### config.mk
export PLATFORM = ihp-sg13g2
export DESIGN_NAME = bmu_seq_unit
export DESIGN_NICKNAME = d
export VERILOG_FILES = /design/src/rtl/bmu_seq_unit.sv
export SDC_FILE = /design/constraint.sdc
export NUM_CORES = 1
export LEC_CHECK = 0
export BUFFER_PORTS_ARGS = -buffer_cell sg13g2_buf_4
export CORE_AREA = 35 35 226 229
export DETAILED_ROUTE_END_ITERATION = 10
export DIE_AREA = 0 0 261 264
export PLACE_DENSITY = 0.87
export SKIP_CTS_REPAIR_TIMING = 1
export SYNTH_ARGS = -nofsm -noshare
export SYNTH_HDL_FRONTEND = slang
export SYNTH_SLANG_ARGS = --single-unit
### constraint.sdc
create_clock -name clk -period 4.6 [get_ports clk]
set_input_delay 0.46 -clock clk [delete_from_list [all_inputs] [get_ports clk]]
set_output_delay 0.46 -clock clk [all_outputs]
set_load 0.01 [all_outputs]
### src/rtl/bmu_seq_unit.sv
// bmu_seq_unit: iterative CLMUL/CLMULH/CLMULR/CLZ/CPOP/CTZ, STEP bits per cycle; ports clk, rst(async), start/option/rs1/rs2 in, busy/done/result out
module bmu_seq_unit #(
  parameter int STEP = 1
) (
  input  logic        clk,
  input  logic        rst,
  input  logic        start,
  input  logic [4:0]  option,
  input  logic [31:0] rs1,
  input  logic [31:0] rs2,
  output logic        busy,
  output logic        done,
  output logic [31:0] result
);
  localparam int N = 32 / STEP;
  localparam int CW = $clog2(N) + 1;
  typedef enum logic [1:0] {IDLE, RUN, DONE} state_t;
  state_t state, state_n;
  logic [4:0] op;
  logic [63:0] m, acc, acc_n;
  logic [31:0] sb, res_n;
  logic [5:0] cnt, cnt_n;
  logic fnd, fnd_n, bt, is_clm, accept, last;
  logic [CW-1:0] k;
  assign is_clm = op == 5'd1 || op == 5'd2 || op == 5'd3;
  assign accept = start && state != RUN;
  assign last = k == CW'(N - 1);
  assign busy = state == RUN;
  assign done = state == DONE;
  always_comb begin
    state_n = accept ? RUN : state == RUN ? (last ? DONE : RUN) : IDLE;
  end
  always_comb begin
    acc_n = acc;
    cnt_n = cnt;
    fnd_n = fnd;
    bt = 1'b0;
    for (int j = 0; j < STEP; j++) begin
      bt = op == 5'd4 ? m[31-j] : sb[j];
      acc_n = (is_clm && sb[j]) ? acc_n ^ (m << j) : acc_n;
      cnt_n = cnt_n + 6'(op == 5'd5 ? sb[j] : (op == 5'd4 || op == 5'd6) && !fnd_n && !bt);
      fnd_n = fnd_n | bt;
    end
    res_n = op == 5'd1 ? acc_n[31:0] :
            op == 5'd2 ? acc_n[63:32] :
            op == 5'd3 ? acc_n[62:31] :
            (op == 5'd4 || op == 5'd5 || op == 5'd6) ? {26'd0, cnt_n} : 32'd0;
  end
  always_ff @(posedge clk or posedge rst) begin
    if (rst) begin
      state <= IDLE;
      op <= '0;
      m <= '0;
      sb <= '0;
      acc <= '0;
      cnt <= '0;
      fnd <= 1'b0;
      k <= '0;
      result <= '0;
    end else begin
      state <= state_n;
      if (accept) begin
        op <= option;
        m <= {32'd0, rs1};
        sb <= (option == 5'd1 || option == 5'd2 || option == 5'd3) ? rs2 : rs1;
        acc <= '0;
        cnt <= '0;
        fnd <= 1'b0;
        k <= '0;
      end else if (state == RUN) begin
        acc <= acc_n;
        cnt <= cnt_n;
        fnd <= fnd_n;
        m <= m << STEP;
        sb <= sb >> STEP;
        k <= k + 1'b1;
        if (last) result <= res_n;
      end
    end
  end
endmodule

==> results of run 1 <==
-- area by class of cell --
cell class | instances | area share (%)
clock buffer | 33 | 5.641
clock inverter | 1 | 0.04424
inverter | 76 | 1.703
multi-input combinational | 962 | 39.08
sequential | 212 | 42.21
timing repair buffer | 279 | 11.33
-- synth_stat cells --
cell and n:
nand2b_1 8, nand2_1 168, dfrbpq_1 212, inv_4 1
o21ai_1 290, a22oi_1 63, nand3b_1 32, inv_1 75
mux2_1 49, and2_1 3, buf_1 77, buf_4 14
nor2_1 72, nor3_2 29, or2_1 5, nor3_1 44
or3_1 1, nor2b_1 37, and4_1 3, a21oi_1 54
nand4_1 6, xor2_1 56, a21o_1 4, or4_1 1
nor2_2 1, xnor2_1 9, buf_8 5, buf_16 1
and3_1 6, a221oi_1 1, nor4_1 3, buf_2 16
nand3_1 17
-- state kept, by name, summed over array words and instances (netlist names) --
name,flops
acc,64
cnt,6
sb,32
op,5
result,32
fnd,1
state,2
m,64
k,6
-- metal layers --
metal	wire, µm	GRT usage (%)	part of all wire (%)
Metal2	21250	19.30	49
Metal3	19990	13.48	46
Metal4	1909	0.3041	4.4
Metal5	13	0	0.030
-- metrics by stage --
step                utilization, %  hold slack (ns)  power [µW]
floorplan                        -           0.2605        4841
global placement             64.44           0.2687        5177
detailed placement           64.44           0.2690        5260
CTS                          68.32           0.2746        6746
global route                 68.32           0.2993        7045
finish                       68.32           0.2750        6753
-- power groups by stage --
stage / sequential [µW] / clock [µW] / combinational [µW]
after floorplan: 3700 / 0 / 1150
after global routing: 3790 / 1550 / 1710
after global placement: 3730 / 0 / 1450
final: 3740 / 1480 / 1540
after detailed placement: 3750 / 0 / 1510
after CTS: 3740 / 1480 / 1530
-- logic make-up after synthesis --
family                 after synthesis
flip-flops                         212
multiplexers                        49
AO/OA/AOI/OAI                      412
XOR/XNOR                            65
buffers and inverters              189
AND/OR/NAND/NOR                    436
-- worst min path at each step --
stage,from,to,cells after the start
3_3_place_gp,sb[1],sb[0],2
5_1_grt,sb[8],sb[7],2
3_5_place_dp,sb[1],sb[0],2
6_report,sb[1],sb[0],2
2_1_floorplan,sb[1],sb[0],2
4_1_cts,sb[1],sb[0],2
-- worst register-to-register path: cells and delay by family, from the launching register on --
family,cells,stage delay (ns)
AOI/OAI and AO/OA,2,0.27
xor gates and xnor gates,1,0.16
buffers and inverters,6,1.29
DFF,1,0.26
and+or+nand+nor,2,0.30
==> summary.md, run 1 <==
| Metric | Value |
|---|---|
| Initial antenna violation count | 0 |
| Crit path depth | 11 |
| Crit path time final | about 2.4 ns |
| Max Freq | 411.8 MHz |
| Status | finished, final reports clean |
| Non-filler cells, final | 1563 |
| Ranking of synthesized cells by area | dfrbpq_1 48%, o21ai_1 12%, nand2_1 5.7%, mux2_1 4.1%, xor2_1 3.8% |
| Area leader, netlist | dfrbpq_1 |
| Setup TNS | 0 ns |
| Initial DRC Count | 729 |
| CP Capture Type | register |
| R2R depth | 11 |
| Most common cell after layout, fill and taps aside | o21ai_1 |
| HPWL after DPL | 34000 µm |
| Worst path bufs/invs | 6 |
| Worst Setup EP | result[23] |
| Max-fanout violation count | 0 |
| First-pass GRT wire length | ~68000 µm |
| Die area | 0.06890 mm² |
| Total iterations of the first detailed-routing run | 5 |
| Slew of the pin with the lowest slew margin | approximately 0.48 ns |
| Most frequent cells in the layout | 290 x o21ai_1, 212 x dfrbpq_1, 174 x buf_1 |
| Slowest library cell on the worst path | buf_1 |
| Syn avg cell area | 15.77 µm² |
| Worst R2R End | result[23] |
| TritonCTS Sinks | 212 |
| Critical path data required time | 4.76 ns |
| Worst-path clk slew | 0.03 ns |
| Routed Antenna Nets | 0 |
| #FFs+latches synth | 212 |
| Sw Ratio | 26.05% |
| Crit path from | op[2] |
| Count of final setup violators | 0 |
| Sequential element share of the synthesized area | around 48% |
| Combinational cell fraction of total power | 22.8% |
| XOR/XNOR Fraction of Synth Area | 4.391% |
| Worst R2R Setup Slack | 2.17 ns |
| Clock power frac | a little over a fifth |
| Simple-gate area share of the yosys netlist | between 10% and 20% |
| Worst-path cell chain | or3_1 -> buf_1 -> buf_1 -> buf_1 -> buf_1 -> buf_1 -> buf_1 -> nor3_2 -> xor2_1 -> a22oi_1 -> o21ai_1 |
| CTS tree | done |
| IO Count | 106 |
| Fraction of layout instances using a drive strength above 1 | 10.88% |
| WL/cell | roughly 28 µm |
| CTS H-tree depth | 2 |
| P_leak | 0.8956 µW |
| Register area | a little over 0.01 mm² |
| Net Count, Synth | between 1k and 1.5k |
| Tap cell count | 0 |
| Final worst path period share | 52.78% |
| Pin count of the biggest net entering global routing | 9 |
| Fill cell count | 1606 |
| Port bufs | 105 |
| Post-detailed-route via-to-cell ratio | 6.546 |
| Final instance area | 0.02461 mm² |
| IR drop worst, VDD | 3839 µV |
| Multi-input gate area | roughly 0.0096 mm² |
| Critical R2R Launch | op[2] |
| Final Slew Violations | 0 |
| CP Class | register to register |
| Diode count | 0 |
| Worst Path Max Fanout | 8 |
| DR DRC count | 0 |
| Mux cell area share after synthesis | 4.137% |
| Switching power of the nets | roughly 1800 µW |
| DP Area | about 0.023 mm² |
| Relative slew slack | 80.93% |
| Synthesized area | 0.02149 mm² |
| Global route overflow | 0 |
| Clock insertion delay at the later pin of the skew report | 0.31 ns |
| Delay-heaviest family, CP | buffers and inverters |
| Largest family of logic cells by synthesized area | simple AND/OR/NAND/NOR gates |
| Synth cell types | 33 |
| Crit path DAT | 2.59 ns |
| Starting Density | 59.67% |
| # Max-Cap Violations | 0 |
| Clk buf depth | 3 |
| YS warnings | 1 |
| Slowest stage delay, CP | ~0.28 ns |
| Compound-Gate Fraction of Synth Area | roughly 18% |
| Area Growth Syn to Fin | 14.50% |
| Final wirelength | around 43000 µm |
| Root Driver | buf_8 |
| Mapped Cells | 1363 |
| Row count | 50 |
| Startpoint Class | register |
| Power Internal | around 5000 µW |
| All-Layer GR Usage | 8.124% |
| Placed insts | 1529 |
| Clk_skew | 0.006438 ns |
| Setup ws final | 2.172 ns |
| CORE AREA | 0.03602 mm² |
| CP most frequent cell | buf_1 |
| Sequential power share | between 50% and 60% |
| Vias | 10.23k |
| Share of Yosys cell area claimed by the top area cell type | 48.33% |
| Die Ht | between 200 and 300 µm |
| CTS buffer count | 32 |
| Die width | 261 µm |
| Final hold viol count | 0 |
| Hold crit path type | register to register |
| Vias in the first global route | 10.33k |
| PwrDens | roughly 270 mW/mm² |
| Final #Nets | about 1.6k |
| RePlAce Congestion | between 0.5 and 0.6 |
| RSZ-0062 raised after global routing | false |
| Setup WS pre-CTS | between 2 and 2.5 ns |
No activity file was read; power rests on OpenSTA's default activity.
==> inputs of run 2 (changes only) <==
CORE_AREA = 35 35 236 239   (was 35 35 226 229)
DIE_AREA = 0 0 271 274   (was 0 0 261 264)
PLACE_DENSITY = 0.83   (was 0.87)
clock period = 2.2 ns   (was 4.6 ns; I/O delays follow)
==> summary.md, run 2 (synthesis results as in run 1) <==
| Metric | Value |
|---|---|
| Status | finished, final reports clean |
| Register area | 0.01039 mm² (unchanged) |
| Vias | 10.32k (+0.83%) |
| Crit path from | op[2] |
| Critical R2R Launch | op[2] |
| CTS H-tree depth | 2 (unchanged) |
| Die width | 271 µm (+3.8%) |
| Hold crit path type | input pin to register |
| Most common cell after layout, fill and taps aside | o21ai_1 |
| Starting Density | 53.47% (-6.2 points) |
| Worst R2R Setup Slack | 0.39 ns (-1.79 ns) |
| Initial antenna violation count | 0 (unchanged) |
| Port bufs | 105 (unchanged) |
| Worst Min Path Start | option[4] |
| Regs by FF count | acc: 64 flops, m: 64 flops |
| CTS tree | done |
| Die Ht | 274 µm (+3.8%) |
| RePlAce Congestion | 0.5424 (+0.82%) |
| Worst-path cell chain | or3_1 -> buf_1 -> buf_2 -> buf_1 -> nor3_2 -> xor2_1 -> a22oi_1 -> o21ai_1 |
| Final worst path period share | 82.49% (+30 points) |
| Delay-heaviest family, CP | buffers and inverters |
| Max Freq | 551.1 MHz (+34%) |
| Final wirelength | 44240 µm (+2.5%) |
| Count of final setup violators | 0 (unchanged) |
| Pin count of the biggest net entering global routing | 9 (unchanged) |
| Worst Path Max Fanout | 8 (unchanged) |
| Slowest library cell on the worst path | or3_1 |
| TritonCTS Sinks | 212 (unchanged) |
| Pwr Total | 14230 µW (+110%) |
| Root Driver | buf_8 |
| P_leak | 1.129 µW (+26%) |
| Max-fanout violation count | 0 (unchanged) |
| Relative slew slack | 79.92% (-1.0 points) |
| WL/cell | 27.96 µm (+1.2%) |
| Global route overflow | 0 (unchanged) |
| Slowest stage delay, CP | 0.26 ns (-0.02 ns) |
| First-pass GRT wire length | 68900 µm (+1.2%) |
| Diode count | 0 (unchanged) |
| Worst path bufs/invs | 3 (-3) |
| Die area | 0.07425 mm² (+7.8%) |
| Crit path time final | 1.815 ns (-0.6134 ns) |
| Clk buf depth | 3 (unchanged) |
| Critical path data required time | 2.38 ns (-2.38 ns) |
| Fill cell count | 1993 (+24%) |
| Slew of the pin with the lowest slew margin | 0.5036 ns (+0.02541 ns) |
| CP Class | register to register |
| PwrDens | 574.3 mW/mm² (+110%) |
| Initial DRC Count | 647 (-11%) |
| Final Slew Violations | 0 (unchanged) |
| Routed Antenna Nets | 0 (unchanged) |
| DR DRC count | 0 (unchanged) |
| Row count | 53 (+6.0%) |
| Most frequent cells in the layout | 290 x o21ai_1, 212 x dfrbpq_1, 181 x buf_1 |
| Setup TNS | 0 ns (unchanged) |
| CORE AREA | 0.04020 mm² (+12%) |
| IR drop worst, VDD | 7674 µV (+100%) |
| CP Capture Type | register |
| Multi-input gate area | 0.009616 mm² (unchanged) |
| # Max-Cap Violations | 0 (unchanged) |
| CTS buffer count | 32 (unchanged) |
| Clk_skew | 0.01624 ns (+0.009798 ns) |
| Fraction of layout instances using a drive strength above 1 | 11.57% (+0.69 points) |
| Clock insertion delay at the later pin of the skew report | 0.31 ns (about the same) |
| Post-detailed-route via-to-cell ratio | 6.521 (-0.38%) |
| All-Layer GR Usage | 7.643% (-0.48 points) |
| Tap cell count | 0 (unchanged) |
| IO Count | 106 (unchanged) |
| Crit path DAT | 1.99 ns (-0.60 ns) |
| Total iterations of the first detailed-routing run | 4 (-1) |
| Worst-path clk slew | 0.03 ns (about the same) |
| Final #Nets | 1654 (+1.2%) |
| Vias in the first global route | 10.39k (+0.65%) |
| Area Growth Syn to Fin | 15.31% |
| CP most frequent cell | buf_1 |
| Final hold viol count | 0 (unchanged) |
| HPWL after DPL | 35390 µm (+4.1%) |
| Startpoint Class | register |
| RSZ-0062 raised after global routing | false |
## run 2: cell count changes in the layout (fill, tap and decap cells not counted)
cell / before / now
buf_4: 105 / 107
buf_2: 0 / 10
inv_1: 75 / 74
buf_1: 174 / 181
inv_4: 2 / 3
## run 2: area by class of cell
type,instances,area share [%]
clock buffer,33,5.601
sequential,212,41.91
multi-input combinational,962,38.80
timing repair buffer,298,11.93
clock inverter,1,0.04393
inverter,76,1.713
## run 2: path summary, 6_finish.rpt
kind | end | cells past startpoint
setup / recovery | result[14] | 8
hold / removal | op[4] | 2
setup reg to reg | result[14] | 8
hold reg to reg | sb[18] | 2
max in group asynchronous | m[0] | 5
min in group asynchronous | sb[20] | 3
## run 2: power breakdown
| group | internal, µW | switching [µW] |
|---|---|---|
| sequential | 7170 | 652 |
| clock | 2010 | 1100 |
| combinational | 1300 | 2000 |
| total | 10500 | 3750 |
## run 2: worst register-to-register path, delay by kind of cell (launching register included)
family | cells | stage delay, ns
AOI/OAI and AO/OA | 2 | 0.23
xor gates and xnor gates | 1 | 0.23
buffers and inverters | 3 | 0.50
DFF | 1 | 0.24
and+or+nand+nor | 2 | 0.46
## run 2: metrics by stage
step | cell area (µm²) | setup slack, ns | utilization [%] | hold WS [ns] | cells
after floorplan | 21500 | 0.8410 | - | 0.2605 | 1363
after global placement | 23380 | 0.5277 | 58.17 | 0.2631 | 1548
after detailed placement | 23380 | 0.4581 | 58.17 | 0.2718 | 1548
after CTS | 24780 | 0.4344 | 61.65 | 0.09661 | 1582
after global routing | 24780 | 0.2912 | 61.65 | 0.08100 | 1582
final | 24780 | 0.3853 | 61.65 | 0.1069 | 1582
## run 2: metal layers
layer | wire length [µm] | GRT usage (%)
Metal3 | 20660 | 13.02
Metal5 | 0 | 0
Metal2 | 21620 | 17.70
Metal4 | 1957 | 0.2707
==> inputs of run 3 (changes only) <==
clock period = 1.5 ns   (was 2.2 ns; I/O delays follow)
==> summary.md, run 3 (synthesis results as in run 1) <==
| Metric | Value |
|---|---|
| Total iterations of the first detailed-routing run | 5 (+1) |
| IR drop worst, VDD | 37430 µV (+390%) |
| RSZ-0062 raised after global routing | true |
| Die Ht | 274 µm (unchanged) |
| Area Growth Syn to Fin | 18.56% |
| Final wirelength | 46020 µm (+4.0%) |
| Row count | 53 (unchanged) |
| Die area | 0.07425 mm² (unchanged) |
| Root Driver | buf_8 |
| Max-fanout violation count | 0 (unchanged) |
| Tap cell count | 0 (unchanged) |
| Final instance area | 0.02548 mm² (+2.8%) |
| Metal3 Wirelength | 20480 µm (-0.85%) |
| Count of final setup violators | 0 (unchanged) |
| Post-detailed-route via-to-cell ratio | 6.548 (+0.41%) |
| Initial DRC Count | 662 (+2.3%) |
| Initial antenna violation count | 0 (unchanged) |
| Final #Nets | 1702 (+2.9%) |
| Worst Path Max Fanout | 8 (unchanged) |
| Global route overflow | 0 (unchanged) |
| CTS tree | done |
| Clk_skew | 0.009457 ns (-0.006779 ns) |
| Status | finished, final reports clean |
| Delay-heaviest family, CP | buffers and inverters |
| Pwr Total | 21220 µW (+49%) |
| Slowest library cell on the worst path | or4_1 |
| WL/cell | 28.23 µm (+0.96%) |
| Final hold viol count | 0 (unchanged) |
| Clock insertion delay at the later pin of the skew report | 0.30 ns (about the same) |
| Final hold slack | 0.03944 ns (-0.06745 ns) |
| Crit path DAT | 1.62 ns (-0.37 ns) |
| P_leak | 1.107 µW (-1.9%) |
| WL Metal4 | 2679 µm (+37%) |
| HPWL after DPL | 36470 µm (+3.1%) |
| Most frequent cells in the layout | 290 x o21ai_1, 212 x dfrbpq_1, 194 x buf_1 |
| Port bufs | 105 (unchanged) |
| Most common cell after layout, fill and taps aside | o21ai_1 |
| Relative slew slack | 84.21% (+4.3 points) |
| Starting Density | 53.47% (unchanged) |
| Clk buf depth | 3 (unchanged) |
| Hold crit path type | input pin to register |
| All-Layer GR Usage | 7.870% (+0.23 points) |
| Wl on Metal2 | 22850 µm (+5.7%) |
| Final worst path period share | 96.27% (+14 points) |
| CTS H-tree depth | 2 (unchanged) |
| CP most frequent cell | buf_1 |
| CP Class | register to register |
| Slew of the pin with the lowest slew margin | 0.3958 ns (-0.1078 ns) |
| Regs by FF count | acc: 64 flops, m: 64 flops |
| DP Area | 0.02396 mm² (+2.5%) |
| Worst-path clk slew | 0.03 ns (about the same) |
| Critical path data required time | 1.68 ns (-0.70 ns) |
| CP Capture Type | register |
| PwrDens | 832.8 mW/mm² (+45%) |
| Pin count of the biggest net entering global routing | 9 (unchanged) |
| TritonCTS Sinks | 212 (unchanged) |
| IO Count | 106 (unchanged) |
| Diode count | 0 (unchanged) |
| Worst path bufs/invs | 3 (unchanged) |
| Slowest stage delay, CP | 0.29 ns (+0.03 ns) |
| Routed Antenna Nets | 0 (unchanged) |
| Startpoint Class | register |
| CTS buffer count | 32 (unchanged) |
| First-pass GRT wire length | 71040 µm (+3.1%) |
| Max Freq | 692.5 MHz (+26%) |
| Worst-path cell chain | nand3_1 -> or4_1 -> buf_4 -> buf_1 -> buf_1 -> a22oi_1 -> o21ai_1 |
| CORE AREA | 0.04020 mm² (unchanged) |
| Vias in the first global route | 10.45k (+0.60%) |
| Crit path time final | 1.444 ns (-0.3706 ns) |
| Fill cell count | 1937 (-2.8%) |
| Fraction of layout instances using a drive strength above 1 | 14.17% (+2.6 points) |
| Die width | 271 µm (unchanged) |
| RePlAce Congestion | 0.5381 (-0.79%) |
| # Max-Cap Violations | 0 (unchanged) |
| Final Slew Violations | 0 (unchanged) |
| DR DRC count | 0 (unchanged) |
| Vias | 10.67k (+3.5%) |
run 3: cell types whose count changed in the layout (fill, tap and decap cells not counted), sizes merged:
cell,previous run,this run
buf,331,379
run 3: worst min-delay path, stage by stage:
cell and delay [ns]:
buf_4 0.06, nand2_1 0.04, a21oi_1 0.05
run 3: final timing paths:
path	from	cells after the start	slack (ns)	end
worst max-delay path	k[1]	7	0.06	result[7]
worst min-delay path	rs1[0]	3	0.04	m[0]
worst max register to register	k[1]	7	0.06	result[7]
worst min register to register	sb[2]	2	0.28	sb[1]
max in group asynchronous	rst	4	0.81	result[4]
min in group asynchronous	rst	3	0.18	m[60]
run 3: per-stage QoR:
| step | cells | util [%] | setup TNS (ns) | setup WS, ns |
|---|---|---|---|---|
| 5_1_grt | 1630 | 63.39 | -0.08161 | -0.02374 |
| 4_1_cts | 1627 | 63.09 | -0.007033 | -0.007033 |
| 2_1_floorplan | 1363 | - | 0 | 0.2110 |
| 6_report | 1630 | 63.39 | 0 | 0.05590 |
| 3_5_place_dp | 1593 | 59.61 | 0 | 0.04160 |
| 3_3_place_gp | 1593 | 59.61 | 0 | 0.07832 |
run 3: final cells by class:
cell class | count | area (µm²) | area share, %
Clock buffer | 33 | 1388 | 5.447
Clock inverter | 1 | 10.89 | 0.04272
Inverter | 76 | 424.6 | 1.666
Multi-Input combinational cell | 962 | 9707 | 38.09
Sequential cell | 212 | 10390 | 40.76
Timing Repair Buffer | 346 | 3565 | 13.99
run 3: routing by layer:
| layer | GRT usage [%] | share of wire, % | up-vias |
|---|---|---|---|
| Metal1 | - | - | 5394 |
| Metal2 | 18.95 | 50 | 4837 |
| Metal3 | 12.77 | 45 | 440 |
| Metal4 | 0.3383 | 5.8 | 2 |
| Metal5 | 0 | 0 | - |
run 3: report_power, final:
part	internal (µW)	switching (µW)	total (µW)
logic	2120	3090	5210
registers	10500	949	11500
clock network	2950	1590	4540
